==> src/rtl/tm1638_responder_if.sv <==
// Serial link between a TM1638 controller (master) and the chip side (slave).
// dio_in/dio_out are named from the chip's point of view.
interface tm1638_responder_if;
    logic stb;
    logic sclk;
    logic dio_in;
    logic dio_out;
    logic dio_oe;

    modport master (
        output stb,
        output sclk,
        output dio_in,
        input  dio_out,
        input  dio_oe
    );

    modport slave (
        input  stb,
        input  sclk,
        input  dio_in,
        output dio_out,
        output dio_oe
    );
endinterface

==> src/rtl/tm1638_responder.sv <==
// Chip-side model of a TM1638: decodes LSB-first command/data frames into a
// 16-byte display RAM and display state, and shifts key-scan bytes back on reads.
module tm1638_responder #(
    parameter int SYNC_STAGES = 2
) (
    input  logic                 clk,
    input  logic                 rst,
    tm1638_responder_if.slave    bus,
    input  logic [31:0]          keys,
    input  logic [3:0]           disp_raddr,
    output logic [7:0]           disp_rdata,
    output logic                 display_on,
    output logic [2:0]           brightness,
    output logic                 cmd_strobe,
    output logic                 frame_err
);

    localparam logic [1:0] ST_IDLE  = 2'd0;
    localparam logic [1:0] ST_CMD   = 2'd1;
    localparam logic [1:0] ST_WDATA = 2'd2;
    localparam logic [1:0] ST_RDATA = 2'd3;

    // Synchronisers keep tracking through reset so that a strobe already low
    // when reset drops is not mistaken for a new frame start.
    logic [SYNC_STAGES-1:0] stb_sync_reg;
    logic [SYNC_STAGES-1:0] sclk_sync_reg;
    logic [SYNC_STAGES-1:0] dio_sync_reg;
    logic                   stb_prev_reg;
    logic                   sclk_prev_reg;

    always_ff @(posedge clk) begin
        stb_sync_reg  <= {stb_sync_reg[SYNC_STAGES-2:0], bus.stb};
        sclk_sync_reg <= {sclk_sync_reg[SYNC_STAGES-2:0], bus.sclk};
        dio_sync_reg  <= {dio_sync_reg[SYNC_STAGES-2:0], bus.dio_in};
        stb_prev_reg  <= stb_sync_reg[SYNC_STAGES-1];
        sclk_prev_reg <= sclk_sync_reg[SYNC_STAGES-1];
    end

    logic stb_cur, sclk_cur, dio_cur;
    logic stb_fall, stb_rise, sclk_rise, sclk_fall;

    assign stb_cur   = stb_sync_reg[SYNC_STAGES-1];
    assign sclk_cur  = sclk_sync_reg[SYNC_STAGES-1];
    assign dio_cur   = dio_sync_reg[SYNC_STAGES-1];
    assign stb_fall  = stb_prev_reg & ~stb_cur;
    assign stb_rise  = ~stb_prev_reg & stb_cur;
    assign sclk_rise = ~sclk_prev_reg & sclk_cur;
    assign sclk_fall = sclk_prev_reg & ~sclk_cur;

    logic [1:0]  state_reg, state_next;
    logic [2:0]  bit_cnt_reg, bit_cnt_next;
    logic [6:0]  shift_reg, shift_next;
    logic [3:0]  pointer_reg, pointer_next;
    logic        fixed_mode_reg, fixed_mode_next;
    logic        wr_arm_reg, wr_arm_next;
    logic        display_on_reg, display_on_next;
    logic [2:0]  brightness_reg, brightness_next;
    logic        cmd_strobe_reg, cmd_strobe_next;
    logic        frame_err_reg, frame_err_next;
    logic        dio_out_reg, dio_out_next;
    logic        dio_oe_reg, dio_oe_next;
    logic [31:0] key_snap_reg, key_snap_next;
    logic [5:0]  rd_idx_reg, rd_idx_next;
    logic        clear_active_reg;
    logic [3:0]  clear_addr_reg;
    logic [7:0]  disp_rdata_reg;
    logic        frame_we;
    logic [7:0]  rx_byte;

    // Only 7 bits are held; the 8th arrives on the completing edge.
    assign rx_byte = {dio_cur, shift_reg};

    always_comb begin
        state_next      = state_reg;
        bit_cnt_next    = bit_cnt_reg;
        shift_next      = shift_reg;
        pointer_next    = pointer_reg;
        fixed_mode_next = fixed_mode_reg;
        wr_arm_next     = wr_arm_reg;
        display_on_next = display_on_reg;
        brightness_next = brightness_reg;
        cmd_strobe_next = 1'b0;
        frame_err_next  = 1'b0;
        dio_out_next    = dio_out_reg;
        dio_oe_next     = dio_oe_reg;
        key_snap_next   = key_snap_reg;
        rd_idx_next     = rd_idx_reg;
        frame_we        = 1'b0;

        case (state_reg)
            ST_IDLE: begin
                if (stb_fall) begin
                    state_next   = ST_CMD;
                    bit_cnt_next = 3'd0;
                    wr_arm_next  = 1'b0;
                end
            end
            ST_CMD, ST_WDATA: begin
                if (sclk_rise) begin
                    shift_next   = rx_byte[7:1];
                    bit_cnt_next = bit_cnt_reg + 3'd1;
                    if (bit_cnt_reg == 3'd7) begin
                        if (state_reg == ST_CMD) begin
                            cmd_strobe_next = 1'b1;
                            state_next      = ST_WDATA;
                            case (rx_byte[7:6])
                                2'b01: begin
                                    fixed_mode_next = rx_byte[2];
                                    if (rx_byte[1]) begin
                                        state_next    = ST_RDATA;
                                        key_snap_next = keys;
                                        rd_idx_next   = 6'd0;
                                        dio_oe_next   = 1'b1;
                                        dio_out_next  = keys[0];
                                    end
                                end
                                2'b11: begin
                                    pointer_next = rx_byte[3:0];
                                    wr_arm_next  = 1'b1;
                                end
                                2'b10: begin
                                    display_on_next = rx_byte[3];
                                    brightness_next = rx_byte[2:0];
                                end
                                default: ;
                            endcase
                        end else if (wr_arm_reg) begin
                            frame_we = 1'b1;
                            if (!fixed_mode_reg)
                                pointer_next = pointer_reg + 4'd1;
                        end
                    end
                end
            end
            default: begin
                // Bit 0 is already on the pin at entry, so each falling edge
                // presents the bit at the current index and then advances.
                if (sclk_fall) begin
                    if (!rd_idx_reg[5]) begin
                        dio_out_next = key_snap_reg[rd_idx_reg[4:0]];
                        rd_idx_next  = rd_idx_reg + 6'd1;
                    end else begin
                        dio_out_next = 1'b0;
                    end
                end
            end
        endcase

        // Frame close overrides everything above, after a completing byte has been taken.
        if (stb_rise) begin
            frame_err_next = (bit_cnt_next != 3'd0);
            state_next     = ST_IDLE;
            bit_cnt_next   = 3'd0;
            dio_oe_next    = 1'b0;
            dio_out_next   = 1'b1;
        end
    end

    always_ff @(posedge clk) begin
        if (rst) begin
            state_reg        <= ST_IDLE;
            bit_cnt_reg      <= 3'd0;
            shift_reg        <= 7'd0;
            pointer_reg      <= 4'd0;
            fixed_mode_reg   <= 1'b0;
            wr_arm_reg       <= 1'b0;
            display_on_reg   <= 1'b0;
            brightness_reg   <= 3'd0;
            cmd_strobe_reg   <= 1'b0;
            frame_err_reg    <= 1'b0;
            dio_out_reg      <= 1'b1;
            dio_oe_reg       <= 1'b0;
            key_snap_reg     <= 32'd0;
            rd_idx_reg       <= 6'd0;
            clear_active_reg <= 1'b1;
            clear_addr_reg   <= 4'd0;
        end else begin
            state_reg      <= state_next;
            bit_cnt_reg    <= bit_cnt_next;
            shift_reg      <= shift_next;
            pointer_reg    <= pointer_next;
            fixed_mode_reg <= fixed_mode_next;
            wr_arm_reg     <= wr_arm_next;
            display_on_reg <= display_on_next;
            brightness_reg <= brightness_next;
            cmd_strobe_reg <= cmd_strobe_next;
            frame_err_reg  <= frame_err_next;
            dio_out_reg    <= dio_out_next;
            dio_oe_reg     <= dio_oe_next;
            key_snap_reg   <= key_snap_next;
            rd_idx_reg     <= rd_idx_next;
            if (clear_active_reg) begin
                clear_addr_reg <= clear_addr_reg + 4'd1;
                if (clear_addr_reg == 4'd15)
                    clear_active_reg <= 1'b0;
            end
        end
    end

    // Display RAM: the post-reset clear walk owns the single write port.
    logic [7:0] ram_mem [16];
    logic       ram_we;
    logic [3:0] ram_waddr;
    logic [7:0] ram_wdata;

    assign ram_we    = clear_active_reg | (frame_we & ~rst);
    assign ram_waddr = clear_active_reg ? clear_addr_reg : pointer_reg;
    assign ram_wdata = clear_active_reg ? 8'h00 : rx_byte;

    always_ff @(posedge clk) begin
        if (ram_we)
            ram_mem[ram_waddr] <= ram_wdata;
    end

    always_ff @(posedge clk) begin
        if (rst || clear_active_reg)
            disp_rdata_reg <= 8'h00;
        else
            disp_rdata_reg <= ram_mem[disp_raddr];
    end

    assign bus.dio_out = dio_out_reg;
    assign bus.dio_oe  = dio_oe_reg;
    assign disp_rdata  = disp_rdata_reg;
    assign display_on  = display_on_reg;
    assign brightness  = brightness_reg;
    assign cmd_strobe  = cmd_strobe_reg;
    assign frame_err   = frame_err_reg;

endmodule
==> src/flat_wrapper.sv <==
// flat-port wrapper written by rule: the top's interface ports become plain ports
module tm1638_responder_flat 
#(
    parameter int SYNC_STAGES = 2
)
  (clk, rst, keys, disp_raddr, disp_rdata, display_on, brightness, cmd_strobe, frame_err, bus_stb, bus_sclk, bus_dio_in, bus_dio_out, bus_dio_oe);
  tm1638_responder_if bus_i ();
  input  logic clk;
  input  logic rst;
  input  logic [31:0] keys;
  input  logic [3:0] disp_raddr;
  output logic [7:0] disp_rdata;
  output logic display_on;
  output logic [2:0] brightness;
  output logic cmd_strobe;
  output logic frame_err;
  input wire logic [$bits(bus_i.stb)-1:0] bus_stb;
  input wire logic [$bits(bus_i.sclk)-1:0] bus_sclk;
  input wire logic [$bits(bus_i.dio_in)-1:0] bus_dio_in;
  output wire logic [$bits(bus_i.dio_out)-1:0] bus_dio_out;
  output wire logic [$bits(bus_i.dio_oe)-1:0] bus_dio_oe;
  assign bus_i.stb = bus_stb;
  assign bus_i.sclk = bus_sclk;
  assign bus_i.dio_in = bus_dio_in;
  assign bus_dio_out = bus_i.dio_out;
  assign bus_dio_oe = bus_i.dio_oe;
  tm1638_responder #(.SYNC_STAGES(SYNC_STAGES)) u_core (.clk(clk), .rst(rst), .bus(bus_i), .keys(keys), .disp_raddr(disp_raddr), .disp_rdata(disp_rdata), .display_on(display_on), .brightness(brightness), .cmd_strobe(cmd_strobe), .frame_err(frame_err));
endmodule
==> config.mk <==
export PLATFORM = asap7
export DESIGN_NAME = tm1638_responder_flat
export DESIGN_NICKNAME = d
export VERILOG_FILES = /design/src/rtl/tm1638_responder_if.sv /design/src/rtl/tm1638_responder.sv /design/src/flat_wrapper.sv
export SDC_FILE = /design/constraint.sdc
export NUM_CORES = 1
export LEC_CHECK = 0
export BUFFER_PORTS_ARGS = -buffer_cell BUFx2_ASAP7_75t_R
export CORE_ASPECT_RATIO = 1.5
export CORE_MARGIN = 3
export CORE_UTILIZATION = 56
export CORNER = BC
export CTS_CLUSTER_DIAMETER = 40
export DETAILED_ROUTE_END_ITERATION = 7
export PLACE_DENSITY = 0.87
export SYNTH_ARGS = -nofsm -noshare
export SYNTH_HDL_FRONTEND = slang
export SYNTH_SLANG_ARGS = --single-unit
==> constraint.sdc <==
# times in ps, capacitances in fF
create_clock -name clk -period 220 [get_ports clk]
set_clock_uncertainty 20 [all_clocks]
set_input_delay 33 -clock clk [delete_from_list [all_inputs] [get_ports clk]]
set_output_delay 33 -clock clk [all_outputs]
set_load 10 [all_outputs]
# Word-level counts from Yosys, hierarchy flattened
# Memory sizes are Yosys's and may differ from the RTL's. A register that Yosys moved wholly into a read port is not among the register bits.
# Index checks and enable logic that the tools add are counted.
[op_classes] n_addsub=4 n_lt_le_gt_ge=1 eq_ne=17 mux=50 bitwise=16 n_reduce_logical=19
[ops] operator="6-bit 2-to-1 mux" count=7
[ops] operator="1-bit 2-to-1 mux" count=24
[ops] operator="4-bit 2-to-1 mux" count=5
[ops] operator="6-bit AND reduction" count=3
[ops] operator="5-bit AND reduction" count=3
[ops] operator="6-bit one-hot mux with 2 select lines" count=1
[ops] operator="2-bit 2-to-1 mux" count=5
[ops] operator="2-bit by 1-bit != test with 1-bit output, second input constant" count=5
[ops] operator="2-bit != test, second input constant" count=5
[ops] operator="1-bit NOT" count=10
[ops] operator="4-bit by 1-bit adder with 4-bit output, second input constant" count=2
[ops] operator="8-bit 2-to-1 mux" count=1
[ops] operator="8-bit AND reduction" count=1
[ops] operator="7-bit AND reduction" count=1
[ops] operator="6-bit by 1-bit adder with 6-bit output, second input constant" count=1
[ops] operator="2-bit equality test, second input constant" count=3
[ops] operator="5-bit by 6-bit less-than comparator with 1-bit output, second input constant" count=1
[ops] operator="3-bit 2-to-1 mux" count=2
[ops] operator="3-bit one-hot mux with 2 select lines" count=1
[ops] operator="2-bit nonzero test" count=3
[ops] operator="2-bit OR reduction" count=3
[ops] operator="1-bit AND" count=5
[ops] operator="1-bit binary-select mux with 5-bit select" count=1
[ops] operator="2-bit by 1-bit equality test with 1-bit output, second input constant" count=2
[ops] operator="11 further kinds" count=12
[word_totals] register_bits=77 ram_bits=128 input_bits=41 memories=1
[memory_table] memory="u_core.ram_mem" words=16 word_bits=8 rd=1 rd_clocked_by_memory_dff=1 write_ports=1 line="tm1638_responder.sv:201" source="logic [7:0] ram_mem [16];"

# Longest topological paths before layout
# Gate-level depths: netlist of run 1.
[logic_depth] ltp_word=9 depth_mapped=10 ltp_nobuf=6

# Least setup slack after synthesis of run 1
# No wires, ideal clock.
[synth_timing] path_kind="flip-flop to flip-flop" start="reg u_core.bit_cnt_reg[0]" end="reg u_core.key_snap_reg[10]" setup_time_ps=15.2 arrival_time_ps=209.9 path_slack_ps=-25.1 path_stages_with_launch=9 n_path_buf=3 cell_sequence="DFFHQNx1 > OR3x2 > OR5x1 > BUFx3 > OR2x2 > BUFx6f > BUFx12f > NAND2x1 > OA211x2"
[synth_between] elab_chain_cells=2
[synth_lines] item="start: declaration" line="tm1638_responder.sv:51" source="logic [2:0] bit_cnt_reg, bit_cnt_next;"
[synth_lines] item="start signal: assignment" line="tm1638_responder.sv:179" source="bit_cnt_reg <= bit_cnt_next;"
[synth_lines] item="3-bit equality test" line="tm1638_responder.sv:102" source="if (bit_cnt_reg == 3'd7) begin"
[synth_lines] item="6-bit AND reduction (no line)"
[synth_lines] item="end signal: assignment" line="tm1638_responder.sv:190" source="key_snap_reg <= key_snap_next;"
[synth_lines] item="end: declaration" line="tm1638_responder.sv:62" source="logic [31:0] key_snap_reg, key_snap_next;"
# Every way passes these cells.
# A chain may end at the register's enable or synchronous reset.

# Worst setup path after layout of run 1
[layout_timing] start="reg u_core.sclk_prev_reg" end="reg u_core.key_snap_reg[27]"
[layout_between] elab_chain_cells=3
[layout_lines] item="start: declaration" line="tm1638_responder.sv:29" source="logic sclk_prev_reg;"
[layout_lines] item="start signal: assignment" line="tm1638_responder.sv:36" source="sclk_prev_reg <= sclk_sync_reg[SYNC_STAGES-1];"
[layout_lines] item="1-bit NOT" line="tm1638_responder.sv:47" source="assign sclk_rise = ~sclk_prev_reg & sclk_cur;"
[layout_lines] item="1-bit AND" line="tm1638_responder.sv:47"
[layout_lines] item="6-bit AND reduction (no line)"
# Every way passes these cells.

==> impl_results.md, run 1 <==
- IO Port Bufs: 56
- Number of iterations in the first detailed-routing pass: 4
- CTS tree: done
- Most frequent cells in the layout: BUFx2, DFFHQNx1, NAND2x1
- CP delay by family, top: buffers and inverters
- Seq/Total Area, Yosys: 0.417
- Critical path, cell by cell: INVx2 > BUFx3 > OR5x1 > BUFx6f > BUFx6f > OR3x1 > OA211x2
- Crit-path most repeated cell: BUFx6f
- First DRT Iteration DRCs: 300
- Async set or reset register ratio after synthesis: 0
- Detail Placement HPWL: approximately 2.1 mm
- Via/cell ratio: 7.49
- Placer Congestion: ~0.56
- Core area: 262 um2
- Endpoints failing setup: ~150
- Core Util, Final: 0.707
- CP max-delay cell: DFFHQNx1
- Antenna Nets Post-Route: 0
- Fin. Hold Viols: 0
- Power Density: 19600 mW/mm2
- Reg clk slew, reported paths: 14 ps
- Xor and xnor fraction of the mapped netlist area: 0.00753
- Adder-cell area share of the yosys netlist: 0
- Unrepaired setup endpoints after global routing: yes
- Maximum achievable frequency: approximately 4200 MHz
- Main synth FF type: DFFHQNx1
- Synth-to-Final Area Change: 24.2%
- Yosys warnings: 1
- Pre-CTS setup slack: -14.3 ps
- Synth Register Bits: between 200 and 250
- Routed length on M2: 1.12 mm
- Vias in the first global route: 10500
- First-pass GRT wire length: 5.40 mm
- M4 routed WL: 465 um
- TritonCTS buffer count: 23
- Reg area: ~62 um2
- M3 routed WL: 2.04 mm
- Maximum capacitance violations: 0
- Layout fillers: 940
- Largest family of logic cells by synthesized area: simple AND/OR/NAND/NOR gates
- Worst EP arrival: 287 ps
- Final worst setup slack: -17.4 ps
- Die Ht: 26.0 um
- Hold slack: 8.86 ps
- Rows: 73
- Uppermost layer routed: M7
- Largest net degree at the start of global routing: ~50
- Chip Width: 19.3 um
- CP Launch Type: register
- Hold crit path type: reg2reg
- Mapped Area: 149 um2
- Compound-Gate Fraction of Synth Area: 0.228
- Crit path capture type: register
- Cell variety after synth: 37
- Placed cells: 1346
- Fin cells: 1566
- Sinks on the clock net: 213
- Slew Viols, Final: 0
- Detailed Route WL: 3.86 mm
- Worst-Margin Slew: 110 ps
- Leak: around 130 nW
- CP required: 269 ps
- Htree depth: 1
- Nets@finish: 1446
- Final period util: 1.08
- Critical path buffer and inverter count: 4
- Share of layout cells above drive strength 1: 0.494
- Die ar.: 502 um2
- I/O pin count: 57
- Worst vdd ir: 6.45 mV
- Synthesized instance count: 1156
- Critical-path maximum fanout: 7
- Mapped Nets: 1197
- GRT overflow: 0
- Root Driver: BUFx4
- Max stage delay on crit path: about 46 ps
- Clock Tree Buf Depth: 3
- Relative slew margins: 0.657
- Starting density of the core: 0.569
- Tot GR Track Use: 0.0819
- Final min period: 237 ps
- Simple logic cell fraction of the synthesized area: 0.242
- Worst setup path class: reg2reg
- Worst-Skew Late Latency: 73 ps
- Multi-input gate area: 78.6 um2
- Antenna cell count: 0
- Via count: 11700
- Mean post-synth cell area: ~0.13 um2
- Max reg flops: ~130
- WL per Instance: 2.46 um
- Failing checks: setup timing
- DRC violations left: 0
- Status: complete, but fails checks
[repair_timing]
action                                  CTS  global route
cloned                                    4            13
setup buffers                             0            19
gates resized for setup                  12           138
hold buffers                            143             1
pin swaps                                 3            23
endpoints found under the setup margin  111           160
endpoints found under the hold margin    56             1
[metal layers]
| layer | track usage | vias up |
|---|---|---|
| M7 | 0 | - |
| M6 | 0 | 2 |
| M5 | 0.0370 | 2 |
| M4 | 0.0288 | 186 |
| M3 | 0.178 | 952 |
| M2 | 0.153 | 6206 |
| M1 | - | 4383 |
[layout make-up]
type	instances	area share
Sequential cell	213	0.336
Clock buffer	40	0.0300
Inverter	122	0.0291
Timing Repair Buffer	316	0.158
Multi-Input combinational cell	729	0.424
Tap cell	146	0.0230
[Yosys cell counts, types with 9 or more instances]
library cell | instances | area share
INVx1 | 121 | 0.036
AND4x1 | 24 | 0.016
OR3x1 | 49 | 0.029
AND3x1 | 29 | 0.017
BUFx6f | 15 | 0.015
OAI21x1 | 11 | 0.0086
AO21x1 | 107 | 0.063
DFFHQNx1 | 213 | 0.42
OA211x2 | 120 | 0.094
AND2x2 | 32 | 0.019
AOI21x1 | 9 | 0.0070
NAND2x1 | 134 | 0.079
OA21x2 | 40 | 0.027
AO21x2 | 22 | 0.015
NOR2x1 | 106 | 0.062
BUFx2 | 57 | 0.028
BUFx12f | 13 | 0.023
[metrics by stage]
step | power [W] | cell area, um2 | setup TNS (ps)
2_1_floorplan | 0.00233 | 151 | -1943
3_3_place_gp | 0.00239 | 158 | -524
3_5_place_dp | 0.00240 | 158 | -738
4_1_cts | 0.00352 | 175 | -4.77
5_1_grt | 0.00368 | 185 | -1200
6_report | 0.00362 | 185 | -930
[path summary, 6_finish.rpt]
| path | startpoint | cells after the start | slack [ps] | to |
|---|---|---|---|---|
| worst max-delay path | u_core.sclk_prev_reg$_DFF_P_ | 7 | -17 | u_core.key_snap_reg[27]$_SDFFE_PP0P_ |
| worst min-delay path | u_core.dio_sync_reg[0]$_DFF_P_ | 1 | 9 | u_core.dio_sync_reg[1]$_DFF_P_ |
| worst max register to register | u_core.sclk_prev_reg$_DFF_P_ | 7 | -17 | u_core.key_snap_reg[27]$_SDFFE_PP0P_ |
| worst min register to register | u_core.dio_sync_reg[0]$_DFF_P_ | 1 | 9 | u_core.dio_sync_reg[1]$_DFF_P_ |
[worst reg2reg max path, delay by kind of cell, from the launching register on]
| family | cells | stage delay [ps] |
|---|---|---|
| flops | 1 | 46 |
| compound gates | 1 | 28 |
| buf+inv | 4 | 71 |
| simple gates | 2 | 68 |
[kinds of logic (layout without fill, tap and decap cells)]
logic type | Yosys count | in the layout
flops | 213 | 213
buf+inv | 215 | 478
compound gates | 322 | 322
simple gates | 399 | 400
xor+xnor | 7 | 7
[report_power, final]
group	leakage, nW	switching [W]	internal [W]
registers	32.1	0.000150	0.00170
clock network	4.54	0.000520	0.000606
logic	97.2	0.000248	0.000397
Power figures use the tool's default switching activity.
==> run 2: changes to the inputs <==
--- a/config.mk
+++ b/config.mk
@@ -6,13 +6,16 @@
 export NUM_CORES = 1
 export LEC_CHECK = 0
 export BUFFER_PORTS_ARGS = -buffer_cell BUFx2_ASAP7_75t_R
+export CELL_PAD_IN_SITES_DETAIL_PLACEMENT = 1
+export CELL_PAD_IN_SITES_GLOBAL_PLACEMENT = 2
 export CORE_ASPECT_RATIO = 1.5
 export CORE_MARGIN = 3
-export CORE_UTILIZATION = 56
+export CORE_UTILIZATION = 37
 export CORNER = BC
 export CTS_CLUSTER_DIAMETER = 40
 export DETAILED_ROUTE_END_ITERATION = 7
-export PLACE_DENSITY = 0.87
+export GPL_TIMING_DRIVEN = 0
+export PLACE_DENSITY = 0.86
 export SYNTH_ARGS = -nofsm -noshare
 export SYNTH_HDL_FRONTEND = slang
 export SYNTH_SLANG_ARGS = --single-unit
==> run 2 against run 1 <==
Compared with the run above: routed wire length up 7.4%; design area up 2.1%; non-clock buffer count rose by 9; clock power is 4% higher; largest power group unchanged; via count is 6.6% lower; die area up 36%; core utilization down 23 points; critical path type unchanged; flip-flop and latch count stayed put; power grew 1.7%; the run still ends with setup timing unresolved; largest cell class unchanged; worst setup slack improved by 4.7 ps.
==> impl_results.md, run 2 (synthesis gave the netlist of run 1 again) <==
- Core Util, Final: 0.476
- Placer Congestion: ~0.58
- CTS tree: done
- Pre-CTS setup slack: -34.8 ps
- M4 usage in global routing: 0.0160
- Finished Cell Area: 189 um2
- Synth-to-Final Area Change: 26.9%
- Status: complete, but fails checks
- Number of iterations in the first detailed-routing pass: 4
- Share of layout cells above drive strength 1: 0.495
- Die ar.: 685 um2
- Worst-Skew Late Latency: 64 ps
- IO Port Bufs: 54
- Worst setup path class: reg2reg
- Relative slew margins: 0.799
- Hold crit path type: in2reg
- CP delay by family, top: simple AND/OR/NAND/NOR gates
- CP required: 259 ps
- DRC violations left: 0
- R2R Setup Slk: -13 ps
- Slew Viols, Final: 0
- R2r endpoint: u_core.ram_mem[13][5]$_DFFE_PP_
- WHS Path Cells: 5
- GR Util M2: 0.125
- GR peak layer: M3
- Critical path, cell by cell: OR3x2 > NOR3x2 > AO32x1 > BUFx6f > AND3x1 > BUFx6f > BUFx12f > NOR2x2 > AO21x2
- Routing usage on M3: 0.176
- Root Driver: BUFx8
- Crit path capture type: register
- CP max-delay cell: DFFHQNx2
- Hold Startpoint: keys[30]
- Detail Placement HPWL: 2.78 mm
- FF-to-FF Start: u_core.bit_cnt_reg[1]$_SDFF_PP0_
- Final min period: 233 ps
- Worst path depth: 9
- Final worst setup slack: -12.6 ps
- Largest net degree at the start of global routing: 27
- M3 routed WL: roughly 2.5 mm
- TritonCTS buffer count: 13
- Clock Tree Buf Depth: 3
- FF-to-FF path depth: 9
- Min-Delay Endpoint: u_core.key_snap_reg[30]$_SDFFE_PP0P_
- Max reg flops: 128
- Routed length on M2: ~1.4 mm
- Worst EP arrival: about 270 ps
- Maximum achievable frequency: 4300 MHz
- Via count: 11000
- Antenna Nets Post-Route: 0
- Most common cell after layout, fill and taps aside: DFFHQNx1
- Critical-path maximum fanout: 8
- Nets@finish: between 1000 and 1500
- Starting density of the core: 0.375
- Endpoints failing setup: 131
- Max stage delay on crit path: 44 ps
- Detailed Route WL: 4.14 mm
- Htree depth: 1
- Maximum capacitance violations: 0
- Post-Route Setup TNS: -921 ps
- M4 routed WL: 227 um
- Worst vdd ir: 14.7 mV
- Rows: 90
- Power Density: slightly below 20000 mW/mm2
- Antenna cell count: 0
- First DRT Iteration DRCs: 219
- Failing checks: setup timing
- I/O pin count: between 50 and 60
- Fin. Hold Viols: 0
- WL per Instance: 2.61 um
- Chip Width: about 22 um
- Unrepaired setup endpoints after global routing: yes
- DP Area: roughly 160 um2
- Sinks on the clock net: between 200 and 250
- Tot GR Track Use: 0.0698
- Critical path buffer and inverter count: 3
- Reg clk slew, reported paths: 17 ps
- First-pass GRT wire length: 6.10 mm
- CP Launch Type: register
- Via/cell ratio: approximately 6.9
- GRT overflow: 0
- Final period util: 1.06
- Crit-path most repeated cell: BUFx6f
- Core area: 398 um2
- Most frequent cells in the layout: DFFHQNx1, BUFx2, OA211x2
- Worst-Margin Slew: between 60 and 70 ps
- Vias in the first global route: 10800
- Die Ht: 30.6 um
- Leak: 142 nW
run 2: changes by cell type in the layout (fill, tap and decap cells not counted), moves of 5 or more:
cell     delta
BUFx6f     +15
NAND2x1    -24
BUFx3      -31
AND3x4      -9
AND3x1      +9
NOR2x2     -10
BUFx2       -6
BUFx8      -17
BUFx16f    +10
NOR2x1     +10
BUFx4f      +5
NAND2x2    +24
BUFx12f    +11
run 2: per-stage QoR:
step                instances  hold slack [ps]  power (W)
floorplan                1156             3.80    0.00233
global placement         1390             8.63    0.00241
detailed placement       1390             8.71    0.00241
CTS                      1579            0.384    0.00364
global route             1589            0.629    0.00377
finish                   1589             3.71    0.00368
run 2: where the power goes:
part	internal, W	switching (W)	leakage [nW]
Clock	0.000623	0.000557	5.12
Combinational	0.000401	0.000253	105
Sequential	0.00170	0.000155	32.3
run 2: worst max path at each step:
stage                                                 from  slack, ps                              endpoint
after global placement    u_core.bit_cnt_reg[0]$_SDFF_PP0_        -34       u_core.ram_mem[12][5]$_DFFE_PP_
after global routing      u_core.bit_cnt_reg[1]$_SDFF_PP0_        -17       u_core.ram_mem[13][2]$_DFFE_PP_
final                     u_core.bit_cnt_reg[1]$_SDFF_PP0_        -13       u_core.ram_mem[13][5]$_DFFE_PP_
after CTS                 u_core.bit_cnt_reg[1]$_SDFF_PP0_        -12   u_core.key_snap_reg[8]$_SDFFE_PP0P_
after floorplan           u_core.bit_cnt_reg[0]$_SDFF_PP0_        -19  u_core.key_snap_reg[10]$_SDFFE_PP0P_
after detailed placement  u_core.bit_cnt_reg[0]$_SDFF_PP0_        -35        u_core.ram_mem[4][6]$_DFFE_PP_
run 2: timing repair:
action	4_1_cts	5_1_grt
hold buffers	105	0
setup buffers	46	9
cloned	17	5
gates resized for setup	76	100
pin swaps	16	34
endpoints found under the setup margin	179	170
hold endpoints to repair	60	0
run 2: area by class of cell:
| class | instances | area [um2] |
|---|---|---|
| timing repair buffer | 235 | 22.0 |
| clock buffer | 16 | 4.68 |
| multi-input combinational | 728 | 77.8 |
| fill | 2493 | 208 |
| tap | 180 | 5.25 |
| buffer | 90 | 11.2 |
| inverter | 122 | 5.45 |
| sequential | 213 | 62.2 |
| clock inverter | 5 | 0.539 |
run 2: routing by layer:
metal / up-vias / part of all wire
M3: 362 / 0.59
M5: 0 / 0.024
M4: 54 / 0.055
M1: 4369 / -
M7: - / 0
M2: 6175 / 0.33
M6: 0 / 0
run 2: worst min-delay path, stage by stage:
cell and delay, ps:
BUFx2 11, BUFx2 12, BUFx2 12, BUFx2 12
OA211x2 21
==> run 3: changes to the inputs <==
--- a/config.mk
+++ b/config.mk
@@ -5,6 +5,7 @@
 export SDC_FILE = /design/constraint.sdc
 export NUM_CORES = 1
 export LEC_CHECK = 0
+export ABC_AREA = 1
 export BUFFER_PORTS_ARGS = -buffer_cell BUFx2_ASAP7_75t_R
 export CELL_PAD_IN_SITES_DETAIL_PLACEMENT = 1
 export CELL_PAD_IN_SITES_GLOBAL_PLACEMENT = 2
==> run 3 against run 2 <==
Compared with the run above: the run still ends with setup timing unresolved; die area decreased by 1.9%; global-route usage is 0.25 points higher; sequential power down 3%; critical path type unchanged; non-clock buffer count increased by 16.
==> impl_results.md, run 3 <==
- Status: complete, but fails checks
- Failing checks: setup timing
- Nets@finish: 1450
- Fin cells: ~1600
- Yosys warnings: 1
- Synthesized instance count: 1126
- Critical path, cell by cell: INVx2 > AND3x4 > NAND2x2 > BUFx3 > NOR2x2 > AND2x4 > NAND2x2 > BUFx6f > BUFx12f > AOI21x1 > OA21x2
- Hold crit path type: in2reg
- Endpoints failing setup: approximately 170
- Leak: 128 nW
- GRT overflow: 0
- WHS Path Cells: 5
- Largest net degree at the start of global routing: 27
- Antenna Nets Post-Route: 0
- Synth-to-Final Area Change: 28.3%
- Worst setup path class: reg2reg
- Critical path buffer and inverter count: 4
- CP Launch Type: register
- Placed cells: approximately 1400
- Synth Register Bits: 213
- Worst EP arrival: 273 ps
- Most common cell after layout, fill and taps aside: AO21x1
- IO Port Bufs: 52
- Starting density of the core: 0.375
- Reg area: 62.1 um2
- Slew Viols, Final: 0
- GR Util M2: 0.130
- Final min period: 241 ps
- Share of layout cells above drive strength 1: 0.479
- Most numerous cell in the Yosys netlist: AO21x1
- Final worst setup slack: -20.5 ps
- Maximum achievable frequency: 4160 MHz
- Area leader, netlist: DFFHQNx1
- Main synth FF type: DFFHQNx1
- Die Ht: slightly above 30 um
- Htree depth: 1
- Cell variety after synth: 35
- Crit-path most repeated cell: NAND2x2
- Root Driver: BUFx8
- DRC violations left: 0
- Placer Congestion: around 0.55
- CP delay by family, top: simple AND/OR/NAND/NOR gates
- Mapped Nets: approximately 1200
- Async set or reset register ratio after synthesis: 0
- Final period util: 1.09
- DP Area: 155 um2
- Chip Width: between 20 and 25 um
- GR peak layer: M3
- Post-Route Setup TNS: -2005 ps
- Overall Power: 0.00358 W
- Die ar.: about 670 um2
- Routing usage on M3: 0.181
- M4 usage in global routing: 0.0196
- Critical-path maximum fanout: 10
- CP required: about 250 ps
- Commonest cells post-synth: AO21x1, DFFHQNx1, NOR2x1
- Relative slew margins: 0.739
- Worst vdd ir: 13.0 mV
- Layout fillers: between 2000 and 2500
- Vias in the first global route: 10800
- Crit path capture type: register
- First-pass GRT wire length: about 6 mm
- TritonCTS buffer count: 13
- WL per Instance: between 2 and 3 um
- First DRT Iteration DRCs: 180
- Hold slack: ~7.7 ps
- Detail Placement HPWL: approximately 2.7 mm
- Max stage delay on crit path: 41 ps
- Number of iterations in the first detailed-routing pass: 4
- Multi-input gate area: 79.4 um2
- Reg clk slew, reported paths: 17 ps
- Fin. Hold Viols: 0
- FF-to-FF path depth: 11
- Mapped Area: 145 um2
- Clock Tree Buf Depth: 3
- CP max-delay cell: DFFHQNx1
- Power Density: approximately 19000 mW/mm2
- Finished Cell Area: roughly 190 um2
- Maximum capacitance violations: 0
- Antenna cell count: 0
- Tot GR Track Use: 0.0723
- Worst path depth: 11
- Yosys top cell area share: 0.427
- Max reg flops: 128
- Seq/Total Area, Yosys: 0.427
- Unrepaired setup endpoints after global routing: yes
- R2R Setup Slk: -21 ps
- Via/cell ratio: 6.90
- Worst-Margin Slew: 83.5 ps
- Synth area leaders: DFFHQNx1, AO21x1, NOR2x1
- Worst-Skew Late Latency: 62 ps
- Via count: 11000
- I/O pin count: 57
- Most frequent cells in the layout: AO21x1, BUFx2, DFFHQNx1
- Core area: 388 um2
- Detailed Route WL: 4.17 mm
- Sinks on the clock net: 213
- CTS tree: done
- Mean post-synth cell area: 0.129 um2
- Rows: 89
-- run 3: changes by cell type after synthesis, moves of 16 or more --
cell	delta
AOI21x1	+38
INVx1	-41
AND3x1	-16
NOR2x1	+49
AND4x1	-24
AO21x1	+146
OA211x2	-113
OA21x2	+52
OR3x1	-48
NAND2x1	-78
-- run 3: worst register-to-register path, stage by stage, from the launching register on --
cell	delay [ps]
DFFHQNx1	41
INVx2	10
AND3x4	21
NAND2x2	9
BUFx3	17
NOR2x2	10
AND2x4	17
NAND2x2	12
BUFx6f	24
BUFx12f	20
AOI21x1	13
OA21x2	19
-- run 3: final timing paths --
check	to	from
max	u_core.key_snap_reg[26]$_SDFFE_PP0P_	u_core.bit_cnt_reg[1]$_SDFF_PP0_
max reg2reg	u_core.key_snap_reg[26]$_SDFFE_PP0P_	u_core.bit_cnt_reg[1]$_SDFF_PP0_
min	u_core.disp_rdata[5]$_SDFF_PP0_	disp_raddr[3]
min reg2reg	u_core.dio_sync_reg[1]$_DFF_P_	u_core.dio_sync_reg[0]$_DFF_P_
-- run 3: layer usage --
metal	share of wire	wire [um]
M7	0	0
M6	0	0
M5	0.019	79
M4	0.067	278
M3	0.59	2460
M2	0.33	1360
-- run 3: kinds of logic after synthesis --
kind of cell           after synthesis  share of synthesized area
AO/OA/AOI/OAI                      467                      0.315
XOR/XNOR                             1                    0.00110
buffers and inverters              160                     0.0738
flip-flops                         213                      0.427
AND/OR/NAND/NOR                    285                      0.183
-- run 3: report_power, final --
part,switching (W),internal [W]
Clock,0.000551,0.000576
Sequential,0.000120,0.00167
Combinational,0.000273,0.000387
Total,0.000944,0.00263
-- run 3: cell type report --
type | instances | share of cell area
Multi-Input combinational cell | 753 | 0.426
Sequential cell | 213 | 0.333
Timing Repair Buffer | 269 | 0.122
Buffer | 72 | 0.0421
Tap cell | 178 | 0.0278
Clock buffer | 17 | 0.0238
Inverter | 87 | 0.0224
Clock inverter | 4 | 0.00352
-- run 3: metrics by stage --
stage / utilization / setup slack (ps)
global route: 0.481 / -24.8
global placement: 0.400 / -36.7
CTS: 0.462 / -17.4
detailed placement: 0.400 / -38.2
finish: 0.481 / -20.5
floorplan: - / -18.8
-- run 3: repair_timing --
| action | 4_1_cts | 5_1_grt |
|---|---|---|
| hold buffers | 134 | 0 |
| setup endpoints to repair | 173 | 173 |
| pin swaps | 19 | 20 |
| hold endpoints to repair | 53 | 0 |
| gates cloned | 15 | 5 |
| gates resized for setup | 75 | 103 |
| setup buffers | 48 | 15 |
